### config.mk
export PLATFORM = asap7
export DESIGN_NAME = fp_div_seq
export DESIGN_NICKNAME = d
export VERILOG_FILES = /design/src/rtl/fp_div_pkg.sv /design/src/rtl/div_classify.sv /design/src/rtl/div_step.sv /design/src/rtl/fp_div_seq.sv
export SDC_FILE = /design/constraint.sdc
export NUM_CORES = 1
export LEC_CHECK = 0
export BUFFER_PORTS_ARGS = -buffer_cell BUFx3_ASAP7_75t_R
export CORE_AREA = 0.8 0.8 28.4 25.9
export CORNER = TC
export DETAILED_ROUTE_END_ITERATION = 12
export DIE_AREA = 0 0 29.2 26.7
export HOLD_SLACK_MARGIN = 2.0
export SYNTH_ARGS = -nofsm -noshare
export SYNTH_HDL_FRONTEND = slang
export SYNTH_SLANG_ARGS = --single-unit
### constraint.sdc
# times in ps, capacitances in fF
create_clock -name clk -period 1660 [get_ports clk]
set_clock_uncertainty 20 [all_clocks]
set_input_delay 332 -clock clk [delete_from_list [all_inputs] [get_ports clk]]
set_output_delay 332 -clock clk [all_outputs]
set_load 2 [all_outputs]
### src/rtl/fp_div_pkg.sv
// Shared definitions for the sequential double-precision divider.
// States, IEEE-754 constants and flag bit positions.
package fp_div_pkg;

  localparam int BIAS    = 1023;
  localparam int EXP_MAX = 2047;

  localparam logic [63:0] QNAN = 64'h7FF8000000000000;

  // Width of the remainder/divisor datapath: 1 guard + 1 hidden + 52
  localparam int RW = 54;

  // Flag vector positions: {invalid, div_by_zero, overflow, underflow, denorm_in}
  localparam int F_INV = 4;
  localparam int F_DBZ = 3;
  localparam int F_OVF = 2;
  localparam int F_UNF = 1;
  localparam int F_DEN = 0;

  typedef enum logic [1:0] {
    IDLE = 2'd0,
    DIV  = 2'd1,
    NORM = 2'd2,
    DONE = 2'd3
  } state_t;

  function automatic logic [63:0] fp_inf(input logic s);
    return {s, 11'h7FF, 52'h0};
  endfunction

  function automatic logic [63:0] fp_zero(input logic s);
    return {s, 63'h0};
  endfunction

endpackage

### src/rtl/div_classify.sv
// Operand classification for division: flushes denormals to zero
// and resolves NaN/Inf/zero cases to a fixed result and flags.
module div_classify
  import fp_div_pkg::*;
(
  input  logic [63:0] a_i,
  input  logic [63:0] b_i,
  output logic        special_o,
  output logic [63:0] res_o,
  output logic        inv_o,
  output logic        dbz_o,
  output logic        den_o
);

  logic       s;
  logic       a_den, b_den;
  logic       a_zero, b_zero;
  logic       a_inf, b_inf;
  logic       a_nan, b_nan;

  // Field decode; a zero exponent is zero once denormals are flushed
  always_comb begin
    s      = a_i[63] ^ b_i[63];
    a_den  = (a_i[62:52] == 11'h0) && (a_i[51:0] != 52'h0);
    b_den  = (b_i[62:52] == 11'h0) && (b_i[51:0] != 52'h0);
    a_zero = (a_i[62:52] == 11'h0);
    b_zero = (b_i[62:52] == 11'h0);
    a_inf  = (a_i[62:52] == 11'h7FF) && (a_i[51:0] == 52'h0);
    b_inf  = (b_i[62:52] == 11'h7FF) && (b_i[51:0] == 52'h0);
    a_nan  = (a_i[62:52] == 11'h7FF) && (a_i[51:0] != 52'h0);
    b_nan  = (b_i[62:52] == 11'h7FF) && (b_i[51:0] != 52'h0);
  end

  // Priority-ordered special-case resolution
  always_comb begin
    special_o = 1'b1;
    res_o     = 64'h0;
    inv_o     = 1'b0;
    dbz_o     = 1'b0;
    den_o     = a_den | b_den;
    if (a_nan || b_nan || (a_zero && b_zero) ||
        (a_inf && b_inf)) begin
      res_o = QNAN;
      inv_o = 1'b1;
    end else if (b_zero && !a_inf) begin
      res_o = fp_inf(s);
      dbz_o = 1'b1;
    end else if (a_inf) begin
      res_o = fp_inf(s);
    end else if (b_inf || a_zero) begin
      res_o = fp_zero(s);
    end else begin
      special_o = 1'b0;
    end
  end

endmodule

### src/rtl/div_step.sv
// One restoring division step: compare, conditionally subtract,
// then shift the partial remainder left by one.
module div_step #(
  parameter int W = 54
) (
  input  logic [W-1:0] r_i,
  input  logic [W-1:0] d_i,
  output logic         q_o,
  output logic [W-1:0] r_o
);

  logic [W-1:0] diff;
  logic [W-1:0] sel;

  // Remainder stays below 2*D, so the shifted top bit is always zero
  always_comb begin
    diff = r_i - d_i;
    q_o  = (r_i >= d_i);
    sel  = q_o ? diff : r_i;
    r_o  = sel << 1;
  end

endmodule

### src/rtl/fp_div_seq.sv
// Sequential IEEE-754 double divider, one quotient bit per cycle.
// Truncating, flush-to-zero, single operation in flight.
module fp_div_seq
  import fp_div_pkg::*;
#(
  parameter int QBITS = 54
) (
  input  logic        clk,
  input  logic        rst,
  input  logic        in_valid,
  output logic        in_ready,
  input  logic [63:0] a,
  input  logic [63:0] b,
  output logic        out_valid,
  input  logic        out_ready,
  output logic [63:0] res,
  output logic [4:0]  flags
);

  localparam logic [5:0] LAST = 6'(QBITS - 1);
  localparam logic signed [12:0] EBIAS = 13'(BIAS);
  localparam logic signed [12:0] EMAX  = 13'(EXP_MAX);

  state_t             state_q;
  logic [5:0]         cnt_q;
  logic [RW-1:0]      r_q;
  logic [RW-1:0]      d_q;
  logic [QBITS-1:0]   q_q;
  logic signed [12:0] ediff_q;
  logic               sign_q;
  logic               special_q;
  logic [63:0]        sp_res_q;
  logic               inv_q, dbz_q, den_q;
  logic [63:0]        res_q;
  logic [4:0]         flags_q;
  logic               out_valid_q;
  logic               in_ready_q;

  logic               accept;
  logic               step_q;
  logic [RW-1:0]      r_d;
  logic [QBITS-1:0]   q_d;
  logic signed [12:0] ediff_d;

  logic               cls_special;
  logic [63:0]        cls_res;
  logic               cls_inv, cls_dbz, cls_den;

  logic signed [12:0] e_n;
  logic [51:0]        frac_n;
  logic [63:0]        norm_res;
  logic               ovf_n, unf_n;
  logic [4:0]         flags_d;

  div_classify u_cls (
    .a_i       (a),
    .b_i       (b),
    .special_o (cls_special),
    .res_o     (cls_res),
    .inv_o     (cls_inv),
    .dbz_o     (cls_dbz),
    .den_o     (cls_den)
  );

  div_step #(.W(RW)) u_step (
    .r_i (r_q),
    .d_i (d_q),
    .q_o (step_q),
    .r_o (r_d)
  );

  // Accept qualifier, quotient shift-in and biased exponent difference
  always_comb begin
    accept  = in_valid && in_ready_q;
    q_d     = {q_q[QBITS-2:0], step_q};
    ediff_d = $signed({2'b00, a[62:52]})
            - $signed({2'b00, b[62:52]}) + EBIAS;
  end

  // Normalize the raw quotient and clamp the exponent range
  always_comb begin
    e_n      = q_q[QBITS-1] ? ediff_q : ediff_q - 13'sd1;
    frac_n   = q_q[QBITS-1] ? q_q[QBITS-2 -: 52]
                            : q_q[QBITS-3 -: 52];
    ovf_n    = 1'b0;
    unf_n    = 1'b0;
    norm_res = {sign_q, e_n[10:0], frac_n};
    if (e_n >= EMAX) begin
      norm_res = fp_inf(sign_q);
      ovf_n    = 1'b1;
    end else if (e_n <= 13'sd0) begin
      norm_res = fp_zero(sign_q);
      unf_n    = 1'b1;
    end
  end

  // Final flag vector; range flags only apply to computed quotients
  always_comb begin
    flags_d        = 5'h0;
    flags_d[F_INV] = inv_q;
    flags_d[F_DBZ] = dbz_q;
    flags_d[F_OVF] = ovf_n && !special_q;
    flags_d[F_UNF] = unf_n && !special_q;
    flags_d[F_DEN] = den_q;
  end

  // Control FSM with datapath registers and registered outputs
  always_ff @(posedge clk or posedge rst) begin
    if (rst) begin
      state_q     <= IDLE;
      cnt_q       <= 6'd0;
      r_q         <= '0;
      d_q         <= '0;
      q_q         <= '0;
      ediff_q     <= '0;
      sign_q      <= 1'b0;
      special_q   <= 1'b0;
      sp_res_q    <= 64'h0;
      inv_q       <= 1'b0;
      dbz_q       <= 1'b0;
      den_q       <= 1'b0;
      res_q       <= 64'h0;
      flags_q     <= 5'h0;
      out_valid_q <= 1'b0;
      in_ready_q  <= 1'b1;
    end else begin
      unique case (state_q)
        IDLE: begin
          if (accept) begin
            in_ready_q <= 1'b0;
            sign_q     <= a[63] ^ b[63];
            ediff_q    <= ediff_d;
            r_q        <= {2'b01, a[51:0]};
            d_q        <= {2'b01, b[51:0]};
            q_q        <= '0;
            cnt_q      <= 6'd0;
            special_q  <= cls_special;
            sp_res_q   <= cls_res;
            inv_q      <= cls_inv;
            dbz_q      <= cls_dbz;
            den_q      <= cls_den;
            state_q    <= cls_special ? NORM : DIV;
          end
        end
        DIV: begin
          r_q   <= r_d;
          q_q   <= q_d;
          cnt_q <= cnt_q + 6'd1;
          if (cnt_q == LAST) begin
            state_q <= NORM;
          end
        end
        NORM: begin
          res_q       <= special_q ? sp_res_q : norm_res;
          flags_q     <= flags_d;
          out_valid_q <= 1'b1;
          state_q     <= DONE;
        end
        DONE: begin
          if (out_valid_q && out_ready) begin
            out_valid_q <= 1'b0;
            in_ready_q  <= 1'b1;
            state_q     <= IDLE;
          end
        end
        default: state_q <= IDLE;
      endcase
    end
  end

  assign in_ready  = in_ready_q;
  assign out_valid = out_valid_q;
  assign res       = res_q;
  assign flags     = flags_q;

endmodule
### asap7_excerpts/config.mk
# Excerpt of asap7/config.mk
# A value set with ?= is a default, which the design's own settings replace.
export DONT_USE_CELLS          = *x1p*_ASAP7* *xp*_ASAP7*
export DONT_USE_CELLS          += SDF* ICG*
export IO_PLACER_H             ?= M4
export IO_PLACER_V             ?= M5
export PLACE_DENSITY ?= 0.60
export MIN_ROUTING_LAYER       ?= M2
export MIN_CLK_ROUTING_LAYER   ?= M4
export MAX_ROUTING_LAYER       ?= M7
### asap7_excerpts/tech.lef
# Excerpt of asap7/lef/asap7_tech_1x_201209.lef
LAYER M2
  TYPE ROUTING ;
  DIRECTION HORIZONTAL ;
  WIDTH 0.018 ;
  PITCH 0.045 0.036 ;
END M2
LAYER M3
  TYPE ROUTING ;
  DIRECTION VERTICAL ;
  PITCH 0.036 ;
  WIDTH 0.018 ;
END M3
LAYER M4
  TYPE ROUTING ;
  DIRECTION HORIZONTAL ;
  PITCH 0.048 ;
  WIDTH 0.024 ;
END M4
LAYER M5
  TYPE ROUTING ;
  DIRECTION VERTICAL ;
  PITCH 0.048 ;
  WIDTH 0.024 ;
END M5
LAYER M6
  TYPE ROUTING ;
  DIRECTION HORIZONTAL ;
  PITCH 0.064 ;
  WIDTH 0.032 ;
END M6
LAYER M7
  TYPE ROUTING ;
  DIRECTION VERTICAL ;
  PITCH 0.064 ;
  WIDTH 0.032 ;
  TYPE ROUTING ;
  DIRECTION VERTICAL ;
END M7
# Excerpt of asap7/lef/asap7sc7p5t_28_R_1x_220121a.lef
SITE asap7sc7p5t
  CLASS CORE ;
  SIZE 0.054 BY 0.270 ;
END asap7sc7p5t
### asap7_excerpts/setRC.tcl
# Excerpt of asap7/setRC.tcl
# Resistance in kohm and capacitance in fF, per um of wire. Final timing uses extracted values instead.
set_layer_rc -layer M2 -resistance 4.62311E-02 -capacitance 1.84542E-01
set_layer_rc -layer M3 -resistance 3.63251E-02 -capacitance 1.53955E-01
set_layer_rc -layer M4 -resistance 2.03083E-02 -capacitance 1.89434E-01
set_layer_rc -layer M5 -resistance 1.93005E-02 -capacitance 1.71593E-01
set_layer_rc -layer M6 -resistance 1.18619E-02 -capacitance 1.76146E-01
set_layer_rc -layer M7 -resistance 1.25311E-02 -capacitance 1.47030E-01
set_wire_rc -signal -resistance 3.23151E-02 -capacitance 1.73323E-01
set_wire_rc -clock -resistance 5.13971E-02 -capacitance 1.44549E-01
### asap7_excerpts/cells.lib
/* Excerpt of the cell library that the flow read, with its values unchanged. Cells: for some kinds
   of gate, the type with the most total area after synthesis of the first run. Some cells of the
   worst setup path after layout of the first run are included. Some of that path's arcs have their
   delay table, with only the index points near the path's slews and loads. Where several tables fit
   an arc's edges, the slowest sets its delay; tables that set no delay on this path are left out.
   The other tables are samples, cut to their first index points. All files have the units and
   conditions of the first. Other cells, attributes and tables are omitted. */
/* asap7/lib/NLDM/asap7sc7p5t_INVBUF_RVT_TT_nldm_220122.lib.gz */
library (asap7sc7p5t_INVBUF_RVT_TT_nldm_211120) {
  delay_model : table_lookup;
  capacitive_load_unit (1,ff);
  leakage_power_unit : "1pW";
  time_unit : "1ps";
  voltage_unit : "1V";
  nom_temperature : 25;
  nom_voltage : 0.7;
  operating_conditions (PVT_0P7V_25C) {
    process : 1;
    temperature : 25;
    voltage : 0.7;
  }
  lu_table_template (delay_template_7x7_x1) {
    variable_1 : input_net_transition;
    variable_2 : total_output_net_capacitance;
  }
  cell (INVx1_ASAP7_75t_R) {
    area : 0.04374;
    pin (Y) {
      direction : output;
      function : "!A";
      max_capacitance : 46.08;
      timing () {
        related_pin : "A";
        timing_sense : negative_unate;
        timing_type : combinational;
        cell_rise (delay_template_7x7_x1) {
          index_1 ("20, 40");
          index_2 ("1.44, 2.88");
          values ( \
            "15.2686, 21.1646", \
            "20.6986, 28.2361" \
          );
        }
      }
    }
    pin (A) {
      direction : input;
      capacitance : 0.619928;
    }
  }
}
/* asap7/lib/NLDM/asap7sc7p5t_OA_RVT_TT_nldm_211120.lib.gz */
library (asap7sc7p5t_OA_RVT_TT_nldm_211120) {
  lu_table_template (delay_template_7x7_x1) {
    variable_1 : input_net_transition;
    variable_2 : total_output_net_capacitance;
  }
  cell (OA21x2_ASAP7_75t_R) {
    area : 0.10206;
    pin (Y) {
      direction : output;
      function : "(A1 * B) + (A2 * B)";
      max_capacitance : 92.16;
      timing () {
        related_pin : "A2";
        timing_sense : positive_unate;
        timing_type : combinational;
        cell_rise (delay_template_7x7_x1) {
          index_1 ("5, 10, 20");
          index_2 ("1.44, 2.88");
          values ( \
            "20.4887, 24.1613", \
            "21.9589, 25.6327", \
            "25.0815, 28.7889" \
          );
        }
      }
    }
    pin (A1) {
      direction : input;
      capacitance : 0.554684;
    }
    pin (A2) {
      direction : input;
      capacitance : 0.584891;
    }
    pin (B) {
      direction : input;
      capacitance : 0.572654;
    }
  }
}
/* asap7/lib/NLDM/asap7sc7p5t_SEQ_RVT_TT_nldm_220123.lib */
library (asap7sc7p5t_SEQ_RVT_TT_nldm_220123) {
  power_lut_template (passive_power_template_7x1) {
    variable_1 : input_transition_time;
  }
  cell (DFFASRHQNx1_ASAP7_75t_R) {
    area : 0.37908;
    leakage_power () {
      value : 288.555;
    }
    pin (QN) {
      direction : output;
      function : "IQN";
      max_capacitance : 46.08;
    }
    pin (CLK) {
      direction : input;
      capacitance : 0.462899;
      internal_power () {
        when : "(!D * !RESETN * !SETN * !QN)";
        rise_power (passive_power_template_7x1) {
          index_1 ("5, 10, 20");
          values ( \
            "0.267014, 0.264108, 0.259228" \
          );
        }
      }
    }
    pin (D) {
      direction : input;
      capacitance : 0.561679;
    }
    pin (RESETN) {
      direction : input;
      capacitance : 0.73979;
    }
    pin (SETN) {
      direction : input;
      capacitance : 1.07945;
    }
    ff (IQN,IQNN) {
      clear : "!SETN";
      clocked_on : "CLK";
      next_state : "!D";
      preset : "!RESETN";
    }
  }
}
/* asap7/lib/NLDM/asap7sc7p5t_SIMPLE_RVT_TT_nldm_211120.lib.gz */
library (asap7sc7p5t_SIMPLE_RVT_TT_nldm_211120) {
  lu_table_template (delay_template_7x7_x1) {
    variable_1 : input_net_transition;
    variable_2 : total_output_net_capacitance;
  }
  power_lut_template (power_template_7x7_x1) {
    variable_1 : input_transition_time;
    variable_2 : total_output_net_capacitance;
  }
  cell (AND2x2_ASAP7_75t_R) {
    area : 0.08748;
    leakage_power () {
      value : 149.786;
    }
    pin (Y) {
      direction : output;
      function : "(A * B)";
      max_capacitance : 92.16;
    }
    pin (A) {
      direction : input;
      capacitance : 0.483326;
    }
    pin (B) {
      direction : input;
      capacitance : 0.526322;
    }
  }
  cell (AND3x1_ASAP7_75t_R) {
    area : 0.08748;
    pin (Y) {
      direction : output;
      function : "(A * B * C)";
      max_capacitance : 46.08;
      timing () {
        related_pin : "B";
        timing_sense : positive_unate;
        timing_type : combinational;
        cell_rise (delay_template_7x7_x1) {
          index_1 ("20, 40, 80");
          index_2 ("0.72, 1.44, 2.88");
          values ( \
            "26.3619, 30.0796, 36.5231", \
            "30.2558, 34.1009, 40.6426", \
            "36.0929, 39.9638, 46.6283" \
          );
        }
      }
    }
    pin (A) {
      direction : input;
      capacitance : 0.589755;
    }
    pin (B) {
      direction : input;
      capacitance : 0.553015;
    }
    pin (C) {
      direction : input;
      capacitance : 0.55229;
    }
  }
  cell (FAx1_ASAP7_75t_R) {
    area : 0.20412;
    pin (CON) {
      direction : output;
      function : "(!A * !B) + (!A * !CI) + (!B * !CI)";
      max_capacitance : 46.08;
    }
    pin (SN) {
      direction : output;
      function : "(A * B * !CI) + (A * !B * CI) + (!A * B * CI) + (!A * !B * !CI)";
      max_capacitance : 46.08;
      timing () {
        related_pin : "CI";
        timing_sense : positive_unate;
        timing_type : combinational;
        when : "(A * !B)";
        cell_rise (delay_template_7x7_x1) {
          index_1 ("20, 40, 80");
          index_2 ("1.44, 2.88");
          values ( \
            "51.8091, 77.2825", \
            "57.8318, 83.7153", \
            "67.8266, 96.0809" \
          );
        }
      }
    }
    pin (A) {
      direction : input;
      capacitance : 1.82696;
    }
    pin (B) {
      direction : input;
      capacitance : 1.99671;
    }
    pin (CI) {
      direction : input;
      capacitance : 1.49446;
    }
  }
  cell (XNOR2x2_ASAP7_75t_R) {
    area : 0.16038;
    leakage_power () {
      value : 236.537;
    }
    pin (Y) {
      direction : output;
      function : "(A * B) + (!A * !B)";
      max_capacitance : 92.16;
      timing () {
        related_pin : "B";
        timing_sense : negative_unate;
        timing_type : combinational;
        when : "!A";
        cell_rise (delay_template_7x7_x1) {
          index_1 ("5, 10, 20");
          index_2 ("1.44, 2.88");
          values ( \
            "28.2009, 31.5034", \
            "29.7374, 33.0178", \
            "32.7222, 36.0274" \
          );
        }
      }
      internal_power () {
        related_pin : "B";
        when : "!A";
        rise_power (power_template_7x7_x1) {
          index_1 ("5, 10, 20");
          index_2 ("1.44, 2.88");
          values ( \
            "0.489691, 0.497529", \
            "0.485732, 0.493245", \
            "0.479902, 0.487415" \
          );
        }
      }
    }
    pin (A) {
      direction : input;
      capacitance : 0.972655;
    }
    pin (B) {
      direction : input;
      capacitance : 0.940348;
    }
  }
}
; ---- Yosys cells after proc, flatten, opt, wreduce, memory -nomap -nowiden
; Cells that the tools add are included.
[totals]
ff_bits = 322
elab_cells = 105
[classes]
addsub = 5
order_cmp = 3
eq_ne = 9
mux = 36
bitwise = 2
reduce_logical = 34
[ops]
columns = cell, count
row1 = 64-bit 2-to-1 mux, 5
row2 = 54-bit one-hot mux with 2 select lines, 2
row3 = 63-bit 2-to-1 mux, 2
row4 = 54-bit 2-to-1 mux, 2
row5 = 52-bit zero test, 2
row6 = 52-bit nonzero test, 2
row7 = 54-bit by 53-bit >= comparator with 1-bit output, 1
row8 = 53-bit 2-to-1 mux, 1
row9 = 53-bit subtractor, 1
row10 = 52-bit 2-to-1 mux, 1
row11 = 11-bit == test (second input constant), 2
row12 = 11-bit zero test, 2
row13 = 12-bit by 11-bit adder with 13-bit output (second input constant), 1
row14 = 13-bit by 12-bit >= comparator with 1-bit output (second input constant), 1
row15 = 13-bit by 1-bit <= comparator with 1-bit output (second input constant), 1
row16 = 1-bit logical AND, 13
row17 = 1-bit 2-to-1 mux, 13
row18 = 13-bit 2-to-1 mux, 1
row19 = 13-bit by 2-bit subtractor with 13-bit output (second input constant), 1
row20 = 6-bit one-hot mux with 2 select lines, 1
row21 = 11-bit by 11-bit subtractor with 12-bit output, 1
row22 = 2-bit 2-to-1 mux, 4
row23 = 2-bit one-hot mux with 4 select lines, 1
row24 = 6-bit by 1-bit adder with 6-bit output (second input constant), 1
row25 = 14 further kinds, 27

; ---- Depth between registers and ports, before layout
; Gate-level depths: netlist of the first run.
[depth]
ltp_word = 10
mapped_depth = 17
ltp_nobuf = 15

; ---- Modules after synthesis
; Synthesis of the first run repeated with hierarchy kept, for this count alone.
[unflattened]
hier_cells = 2633
area_unflattened_um2 = 346.362
[modules_own_cells]
columns = mod, n_inst, cells_per_inst, area_per_inst_um2, seq_area_each_um2
row1 = fp_div_seq, 1, 1692, 245.615, 122.064
row2 = div_step, 1, 814, 89.667, 0.000
row3 = div_classify, 1, 127, 11.081, 0.000

; ---- Worst setup path before layout of the first run
; No wires, ideal clock.
[synth_timing]
path_kind = input -> register
start = input a[52]
end = register ediff_q[12]
setup_ps = 27.5
t_arrival_ps = 694.8
t_required_ps = 1612.5
slack_ps = 917.7
path_stages = 14
path_buffers = 0
path_cell_list = INVx1 -> AO22x1 -> AO22x1 -> NAND2x1 -> FAx1 -> INVx1 -> FAx1 -> AND3x1 -> AND2x2 -> NAND2x1 -> OR4x1 -> AND2x2 -> OR3x1 -> OAI21x1
[synth_between]
elab_chain_len = 2
[synth_rtl]
columns = item, line
row1 = "start, declared", fp_div_seq.sv:12  ; input logic [63:0] a,
row2 = 11-bit by 11-bit subtractor with 12-bit output, fp_div_seq.sv:77  ; - $signed({2'b00, b[62:52]}) + EBIAS;
row3 = 12-bit by 11-bit adder with 13-bit output, fp_div_seq.sv:77
row4 = "end signal, assigned", fp_div_seq.sv:132  ; ediff_q <= ediff_d;
row5 = "end, declared", fp_div_seq.sv:29  ; logic signed [12:0] ediff_q;
; No other way between the ends.
; A chain may end at the register's enable or synchronous reset.

; ---- Worst setup path after layout of the first run
[layout_timing]
start = input a[52]
end = register ediff_q[11]
; Same word-level chain as after synthesis.

; ---- The excerpt's cells in the synthesized netlist of the first run
[synth_cells_by_type]
columns = cell_type, count, total_area_um2
row1 = DFFASRHQNx1, 260, 98.561
row2 = XNOR2x2, 124, 19.887
row3 = AND2x2, 188, 16.446
row4 = OA21x2, 121, 12.349
row5 = INVx1, 196, 8.573
row6 = AND3x1, 62, 5.424
row7 = FAx1, 3, 0.612
row8 = other types (39), 914, 102.789
row9 = total, 1868, 264.642

; ---- Worst setup path after layout of the first run, arc by arc
; With extracted wires. A load is pins plus wire; the timer also models wire resistance, so a delay can differ from the table's value at that load.
[layout_launch]
path_kind = input -> register
input_arrival_ps = 332.0
[layout_arcs]
columns = cell_type, pins, edges, input_wire_delay_ps, input_transition_ps, fanout, load_fF, cell_delay_ps, out_arrival_ps
row1 = BUFx3, A->Y, rise->rise, 0.0, 0.1, 4, 3.02, 16.2, 348.2
row2 = INVx1, A->Y, rise->fall, 0.2, 13.3, 2, 1.60, 11.7, 360.1
row3 = AO22x1, A1->Y, fall->fall, 0.1, 14.2, 1, 0.53, 26.8, 387.0
row4 = AO22x1, B2->Y, fall->fall, 0.0, 9.8, 2, 1.68, 29.5, 416.5
row5 = NAND2x1, A->Y, fall->rise, 0.1, 17.8, 1, 1.61, 18.6, 435.2
row6 = FAx1, CI->CON, rise->fall, 0.2, 22.0, 2, 1.65, 25.1, 460.5
row7 = INVx1, A->Y, fall->rise, 0.1, 36.8, 1, 1.63, 20.8, 481.3
row8 = FAx1, CI->SN, rise->rise, 0.1, 24.1, 2, 1.76, 58.5, 540.0
row9 = AND3x1, B->Y, rise->rise, 0.2, 61.4, 2, 1.54, 37.7, 577.8
row10 = AND2x2, B->Y, rise->rise, 0.0, 21.0, 2, 2.02, 25.7, 603.6
row11 = NAND2x1, B->Y, rise->fall, 0.1, 14.5, 3, 2.74, 15.4, 619.1
row12 = OR4x1, B->Y, fall->fall, 0.2, 21.5, 3, 2.30, 45.8, 665.1
row13 = AND2x2, B->Y, fall->fall, 0.2, 25.6, 2, 1.53, 26.3, 691.6
row14 = XNOR2x2, B->Y, fall->rise, 0.1, 10.4, 1, 0.80, 28.4, 720.1
row15 = OA21x2, A2->Y, rise->rise, 0.1, 9.8, 1, 0.66, 19.9, 740.1
[layout_path_end]
t_arrival_ps = 740.1
t_required_ps = 1704.5
slack_ps = 964.4

==> results_dict.tcl, run 1 <==
set metrics [dict create \
    status "complete, no violations" \
    final-seq-area_sq_um 98.6 \
    endpoint_kind "register" \
    yosysSeqAreaShare_pct 37.2 \
    fmax_mhz 1440 \
    initial_utilization_pct 38.7 \
    dieHeight_um 26.7 \
    multi_input_area_sq_um 150 \
    max_cap_violations 0 \
    overflow 0 \
    dp_hpwl_um 4750 \
    synth_cell_types 46 \
    dr.pass1.iters 4 \
    grt_max_degree 102 \
    drt_iter0_markers 432 \
    die_w_um 29.2 \
    layout.nets 2400 \
    worstSkewPairLatency_ps 89 \
    clk_path_buf_depth 3 \
    grt_setup_unrepaired "false" \
    yosys_warnings 1 \
    cts_root_buffer "BUFx8" \
    worstReg2RegStart "r_q[0]" \
    ff2ff_setup_slack_ps 1014 \
    r2r_cells 14 \
    ios 203 \
    fin_crit_sh_pct 41.9 \
    routed_wl_um 6480 \
    area_delta_synth_final_pct 13.7 \
    power_w 0.00140 \
    worstHoldStart "res[23]" \
    hold_end "res[23]" \
    grt_pass1_wl_um 9840 \
    fin_crit_ps 696 \
    dp_slack_ps 874 \
    critPathArrivalTime_ps 740 \
    leakage_nw 214 \
    syn_area_sq_um 265 \
    crit_required_ps 1705 \
    core-area_sq_um 684 \
    die_area_sq_um 780 \
    clk_pin_slew_ps 19 \
    fin_ws_ps 964 \
    final-hold-violation-count 0 \
    fill_cells 3469 \
    grt_pass1_vias 17600 \
    finalSetupViolations 0 \
    drive_above_1_share_pct 36.0 \
    port_buffers 202 \
    wl_per_cell_um 2.58 \
    cts_made_buffers 17 \
    hold_path_class "register to register" \
    cts-htree-levels 1 \
    synthArstFlopShare_pct 100 \
    ir_drop_mv 1.57 \
    diodes 0 \
    track_usage_pct 9.79 \
    path_class "primary input to register" \
    synth_cells 1868 \
    dpl-instance-area_sq_um 294 \
    cts_tree "built" \
    cts.sinks 260 \
    via_per_inst 7.80 \
    worstPathMaxFanout 4 \
    cts_hold_buffers 0 \
    startpoint "a[52]" \
    row_count 92 \
    holdPathStages 1 \
    final_area_sq_um 301 \
    p_per_area_mw_per_mm2 4670 \
    slew_headroom_pct 11.9 \
    drtAntennaViolNets 0 \
    vias 19500 \
    gp_congestion 0.604 \
    synthFlopType "DFFASRHQNx1" \
    drc 0 \
    tns_ps 0 \
    avgSynthCellArea_sq_um 0.142 \
    worstMarginPinSlew_ps 282 \
    regToRegEndpoint "r_q[43]" \
    start_kind "primary input" \
    drv_slew 0 \
    cts_setup_buffers 0 \
    postSynthRegisterBits 260 \
    postCtsResizedCells 0 \
]
## flip-flops by register name, summed over array words and instances, names as in the netlist
register   cells
dbz_q          1
flags          5
special_q      1
r_q           54
q_q           54
res           64
sign_q         1
d_q           53
ediff_q       13
out_valid      1
den_q          1
sp_res_q       3
in_ready       1
state_q        2
cnt_q          6
## synth_stat cells, types with 16 or more instances
cell / count / area, sq um
INVx1: 196 / 8.57
AND3x1: 62 / 5.42
OR4x1: 32 / 3.27
AND4x1: 23 / 2.35
BUFx2: 81 / 5.90
OR5x1: 18 / 2.10
OR2x2: 35 / 3.06
AOI21x1: 25 / 2.92
NAND2x1: 107 / 9.36
OAI21x1: 22 / 2.57
AO21x1: 150 / 13.1
DFFASRHQNx1: 260 / 98.6
OAI22x1: 105 / 15.3
NOR2x1: 18 / 1.57
XOR2x2: 21 / 3.37
MAJx2: 29 / 3.81
OR3x1: 24 / 2.10
AO221x1: 63 / 9.19
AO22x1: 25 / 3.28
AO32x1: 16 / 1.87
OA211x2: 38 / 4.43
OA21x2: 121 / 12.3
XNOR2x1: 24 / 4.20
AND2x2: 188 / 16.4
XNOR2x2: 124 / 19.9
## critical path: stages
cell,delay [ps]
BUFx3,16
INVx1,12
AO22x1,27
AO22x1,29
NAND2x1,19
FAx1,25
INVx1,21
FAx1,59
AND3x1,38
AND2x2,26
NAND2x1,15
OR4x1,46
AND2x2,26
XNOR2x2,28
OA21x2,20
## worst max-delay path by stage
| stage | to | slack [ps] | depth (start not counted) |
|---|---|---|---|
| after CTS | ediff_q[11] | 966 | 15 |
| final | ediff_q[11] | 964 | 15 |
| after global placement | ediff_q[11] | 881 | 15 |
| after global routing | ediff_q[11] | 953 | 15 |
| after detailed placement | ediff_q[11] | 874 | 15 |
| after floorplan | in_ready | 321 | 1 |
## layer usage
| metal | vias up | track usage [%] | part of all wire, % | wire, um |
|---|---|---|---|---|
| M1 | 7078 | - | - | - |
| M2 | 11200 | 25.0 | 42 | 2730 |
| M3 | 1130 | 18.9 | 46 | 3000 |
| M4 | 136 | 2.61 | 9.5 | 614 |
| M5 | 0 | 1.32 | 2.1 | 133 |
| M6 | 0 | 0 | 0 | 0 |
| M7 | - | 0 | 0 | 0 |
## cell families (layout without fill, tap and decap cells)
group	Yosys count	count (layout)	share of synthesized area [%]
AOI/OAI and AO/OA	597	597	26.8
xor gates and xnor gates	169	169	10.4
adders and majority gates	32	32	1.67
buffers and inverters	292	440	6.12
DFF	260	260	37.2
other	1	260	0.0165
and+or+nand+nor	517	517	17.8
## placed cells by master, fill, tap and decap left out, types with 63 or more instances in the layout
cell type    synthesis  final
AND2x2             188    188
OA21x2             121    121
AO221x1             63     63
TIEHIx1              1    260
AO21x1             150    150
OAI22x1            105    105
XNOR2x2            124    124
DFFASRHQNx1        260    260
INVx1              196    194
NAND2x1            107    107
BUFx3                6    209
## through the flow
| step | instances | utilization [%] | hold slack (ps) |
|---|---|---|---|
| floorplan | 2127 | - | 35.1 |
| global placement | 2477 | 43.0 | 36.9 |
| detailed placement | 2477 | 43.0 | 36.8 |
| CTS | 2506 | 44.0 | 36.4 |
| global route | 2506 | 44.0 | 37.7 |
| finish | 2506 | 44.0 | 36.1 |
## layout make-up
cell class	count	share of cell area [%]
Inverter	197	2.89
Sequential cell	260	32.8
Tie cell	260	3.78
Tap cell	231	2.24
Clock inverter	6	0.160
Timing Repair Buffer	214	6.32
Multi-Input combinational cell	1315	49.8
Clock buffer	23	2.01
## where the power goes
group,switching (W),leakage (nW),internal (W)
clock,0.0000687,9.88,0.0000777
sequential,0.0000945,43.1,0.000262
combinational,0.000424,161,0.000476
Power figures use the tool's default switching activity.
==> run 2: changes to the inputs <==
Settings changed: ABC_AREA from default to 1, CORE_AREA 0.8 0.8 28.4 25.9 to 0.8 0.8 30.7 28, DIE_AREA 0 0 29.2 26.7 to 0 0 31.5 28.8.
Clock period 1660 ps to 635 ps, I/O delays scaled along.
==> results_dict.tcl, run 2 <==
set metrics [dict create \
    final-hold-violation-count 0 \
    power_frac_comb_pct 70.7 \
    drc 0 \
    leakage_nw 242 \
    drv_slew 0 \
    postSynthRegisterBits 260 \
    path_class "register to register" \
    grt_pass1_vias 21300 \
    overflow 0 \
    worstPathMaxFanout 25 \
    crit_required_ps 699 \
    synth_cells 2539 \
    grt_setup_unrepaired "false" \
    routed_wl_um 7480 \
    synth_cell_types 38 \
    pwr-share-seq_pct 19.8 \
    start_kind "register" \
    wl_per_cell_um 2.34 \
    intPower_w 0.00196 \
    ir_drop_mv 5.05 \
    fin_crit_ps 533 \
    avgSynthCellArea_sq_um 0.123 \
    vias 23100 \
    grt_max_degree 100 \
    yosysMostFrequentCell "INVx1" \
    cts_setup_buffers 0 \
    yosys.area.top_type "DFFASRHQNx1" \
    final_cell_mix "INVx1 (413), AOI21x1 (280), NOR2x1 (264)" \
    wl_m2_um 3210 \
    cts_hold_buffers 0 \
    cts_tree "built" \
    endpoint_kind "register" \
    cts_root_buffer "BUFx8" \
    m4WireLength_um 708 \
    pwr-share-clk_pct 9.5 \
    grt_pass1_wl_um 11600 \
    slew_headroom_pct 20.8 \
    synthDominantCellAreaShare_pct 31.7 \
    die_area_sq_um 907 \
    row_count 100 \
    cts-htree-levels 1 \
    core-area_sq_um 806 \
    dp_hpwl_um 5890 \
    area_delta_synth_final_pct 12.0 \
    ios 203 \
    drive_above_1_share_pct 19.0 \
    postCtsResizedCells 0 \
    yosys_warnings 1 \
    max_cap_violations 0 \
    track_usage_pct 9.85 \
    p_per_area_mw_per_mm2 12100 \
    power_switching_w 0.00225 \
    cts.sinks 260 \
    syn_area_sq_um 311 \
    critPathArrivalTime_ps 596 \
    dpl-instance-area_sq_um 341 \
    gp_congestion 0.596 \
    initial_utilization_pct 38.6 \
    final_util_pct 43.3 \
    diodes 0 \
    largest_reg_flops 64 \
    worstMarginPinSlew_ps 253 \
    synthFlopType "DFFASRHQNx1" \
    port_buffers 202 \
    tns_ps 0 \
    via_per_inst 7.24 \
    worstSkewPairLatency_ps 93 \
    finalSetupViolations 0 \
    fmax_mhz 1880 \
    status "complete, no violations" \
    layout.nets 3064 \
    dieHeight_um 28.8 \
    dr.pass1.iters 4 \
    clk_path_buf_depth 3 \
    sw_frac_of_total_pct 53.5 \
    m3_wirelength_um 3400 \
    fin_crit_sh_pct 83.9 \
    hold_path_class "primary input to async pin" \
    die_w_um 31.5 \
    yosysSeqAreaShare_pct 31.7 \
    synthArstFlopShare_pct 100 \
    final_area_sq_um 349 \
    layout_commonest_cell "INVx1" \
    drt_iter0_markers 424 \
    r2r_cells 12 \
    synth_area_leaders "DFFASRHQNx1 (32%), AOI21x1 (10%), OAI21x1 (9.7%)" \
    synth_common_cells "INVx1 (420), AOI21x1 (280), NOR2x1 (264), DFFASRHQNx1 (260), OAI21x1 (260)" \
    cts_made_buffers 18 \
    drtAntennaViolNets 0 \
    clk_pin_slew_ps 16 \
]
run 2: final cells by class:
type / count / area [sq um]
timing repair buffer: 228 / 20.7
clock inverter: 5 / 0.758
inverter: 423 / 18.8
tap: 251 / 7.32
tie: 260 / 11.4
fill: 4251 / 457
multi-input combinational: 1738 / 185
clock buffer: 26 / 6.39
sequential: 260 / 98.6
run 2: path summary, 6_finish.rpt:
path,start,slack (ps),end
min in group clk,a[47],35,r_q[47]
max,ediff_q[1],102,res[13]
min reg2reg,sign_q,35,sign_q
max in group asynchronous,rst,390,r_q[34]
min,rst,28,d_q[36]
max reg2reg,ediff_q[1],102,res[13]
run 2: stage by stage:
step	std cells	power [W]	setup slack [ps]	hold WS [ps]
5_1_grt	3191	0.00440	79.4	28.3
3_5_place_dp	3159	0.00380	56.7	36.0
2_1_floorplan	2798	0.00345	109	33.8
6_report	3191	0.00421	102	28.5
4_1_cts	3190	0.00420	104	28.2
3_3_place_gp	3159	0.00378	65.9	35.8
run 2: kinds of logic after synthesis:
| logic type | count (synthesis) | synth area share [%] |
|---|---|---|
| AO/OA/AOI/OAI | 850 | 30.0 |
| AND/OR/NAND/NOR | 747 | 22.1 |
| buffers and inverters | 540 | 8.91 |
| flip-flops | 260 | 31.7 |
| XOR/XNOR | 134 | 6.92 |
| adder cells (fa/ha/maj) | 7 | 0.365 |
| other | 1 | 0.0140 |
run 2: critical path, cell delays in order, from the launching register on:
cell and delay (ps):
DFFASRHQNx1 81, NAND2x1 34, NOR2x1 26, NAND2x1 25, NOR2x1 24, AND3x4 34
XNOR2x2 34, NAND2x1 11, OAI21x1 59, NOR2x1 36, NAND2x2 56, BUFx6f 48
OAI21x1 16
run 2: power by group through the flow:
stage	sequential, W	clock, W	combinational [W]
after floorplan	0.000792	0	0.00266
after global placement	0.000839	0	0.00294
final	0.000833	0.000400	0.00298
after detailed placement	0.000843	0	0.00295
after global routing	0.000848	0.000422	0.00313
after CTS	0.000834	0.000405	0.00296
run 2: metal layers:
metal | track usage [%] | vias to the layer above
M3 | 18.6 | 1140
M5 | 1.47 | 2
M7 | 0 | -
M1 | - | 8770
M6 | 0 | 0
M4 | 2.50 | 129
M2 | 25.6 | 13000
==> run 3: changes to the inputs <==
Clock period 635 ps to 455 ps, I/O delays scaled along.
==> results_dict.tcl, run 3 (synthesized netlist as in run 2, its figures left out) <==
set metrics [dict create \
    wl_m2_um 3280 \
    die_w_um 31.5 \
    cts.sinks 260 \
    clk_pin_slew_ps 17 \
    dp_hpwl_um 6020 \
    cts_tree "built" \
    cts-htree-levels 1 \
    finalHoldWorstSlack_ps 5.81 \
    tns_ps 0 \
    die_area_sq_um 907 \
    sw_frac_of_total_pct 52.9 \
    pwr-share-clk_pct 9.3 \
    port_buffers 202 \
    intPower_w 0.00282 \
    fill_cells 4275 \
    area_delta_synth_final_pct 15.0 \
    m3_wirelength_um 3420 \
    via_per_inst 7.12 \
    ir_drop_mv 5.36 \
    final_cell_mix "INVx1 (411), BUFx3 (286), AOI21x1 (280)" \
    m4WireLength_um 678 \
    fmax_mhz 2270 \
    finalSetupViolations 0 \
    worstPathMaxFanout 55 \
    fin_crit_ps 440 \
    critPathArrivalTime_ps 486 \
    drt_iter0_markers 420 \
    start_kind "register" \
    clk_path_buf_depth 3 \
    worstMarginPinSlew_ps 283 \
    grt_setup_unrepaired "true" \
    final-seq-area_sq_um 98.6 \
    hold_path_class "primary input to register" \
    power_frac_comb_pct 72.5 \
    wl_per_cell_um 2.30 \
    largest_reg_flops 64 \
    endpoint_kind "register" \
    drc 0 \
    p_per_area_mw_per_mm2 16700 \
    grt_pass1_vias 21600 \
    status "complete, no violations" \
    max_cap_violations 0 \
    drv_slew 0 \
    grt_max_degree 88 \
    diodes 0 \
    path_class "register to register" \
    ios 203 \
    power_switching_w 0.00317 \
    dieHeight_um 28.8 \
    drtAntennaViolNets 0 \
    routed_wl_um 7570 \
    crit_required_ps 502 \
    vias 23500 \
    cts_root_buffer "BUFx8" \
    initial_utilization_pct 38.6 \
    layout.nets 3168 \
    core-area_sq_um 806 \
    fin_crit_sh_pct 96.7 \
    worstSkewPairLatency_ps 90 \
    final-hold-violation-count 0 \
    drive_above_1_share_pct 21.9 \
    dp_slack_ps -41.8 \
    dr.pass1.iters 4 \
    pwr-share-seq_pct 18.2 \
    overflow 0 \
    layout_commonest_cell "INVx1" \
    multi_input_area_sq_um 185 \
    track_usage_pct 9.94 \
    fin_ws_ps 15.2 \
    cts_made_buffers 18 \
    leakage_nw 255 \
    grt_pass1_wl_um 11700 \
    gp_congestion 0.592 \
    row_count 100 \
    slew_headroom_pct 11.5 \
]
==> run 3: cell types whose count changed in the layout (fill, tap and decap cells not counted), sizes merged <==
cell,before,now
BUF,254,357
==> run 3: per-layer routing <==
layer  vias up  GRT usage [%]
M1        8976              -
M2       13200           26.2
M3        1174           18.7
M4         149           2.23
M5           4           1.49
M6           0              0
M7           -              0
==> run 3: worst paths after layout <==
kind                       slack (ps)  endpoint     from  depth (start not counted)
max reg2reg                        15   res[14]  q_q[53]                         14
min in group asynchronous          21   res[14]      rst                          4
min                                 6    r_q[8]     a[8]                          3
max in group asynchronous         207   r_q[14]      rst                          5
min reg2reg                        37    sign_q   sign_q                          1
max                                15   res[14]  q_q[53]                         14
==> run 3: cell type report <==
class                      count  area share, %
multi-input combinational   1738           51.7
sequential                   260           27.5
timing repair buffer         332           8.33
inverter                     423           5.28
tie                          260           3.17
tap                          251           2.04
clock buffer                  25           1.79
clock inverter                 5          0.203
==> run 3: timing repair <==
action                                  4_1_cts  5_1_grt
endpoints found under the setup margin        0       36
endpoints found under the hold margin        34        3
resized for setup                             0        2
hold buffers                                 25        3
setup buffers                                 0        2
==> run 3: metrics by stage <==
stage	instance area, sq um	cells	total power [W]	utilization [%]
final	358	3294	0.00600	44.4
after detailed placement	349	3234	0.00543	43.2
after global routing	358	3294	0.00626	44.4
after global placement	349	3234	0.00540	43.2
after floorplan	323	2798	0.00481	-
after CTS	358	3289	0.00600	44.4
==> run 3: power groups by stage <==
stage          Sequential, W  Combinational, W  Clock, W
6_report             0.00109           0.00435  0.000558
3_3_place_gp         0.00111           0.00430         0
3_5_place_dp         0.00111           0.00432         0
2_1_floorplan        0.00110           0.00371         0
5_1_grt              0.00111           0.00456  0.000589
4_1_cts              0.00110           0.00433  0.000570
==> run 3: worst max-delay path, cell delays in order (launching register included) <==
cell and delay (ps):
DFFASRHQNx1 73, BUFx3 29, BUFx6f 28, XOR2x2 43
NAND3x1 15, OR2x2 22, NOR2x1 10, NAND2x1 16
INVx1 12, NAND2x1 15, OAI21x1 15, NOR2x1 19
NAND2x2 28, BUFx12f 35, OAI21x1 17
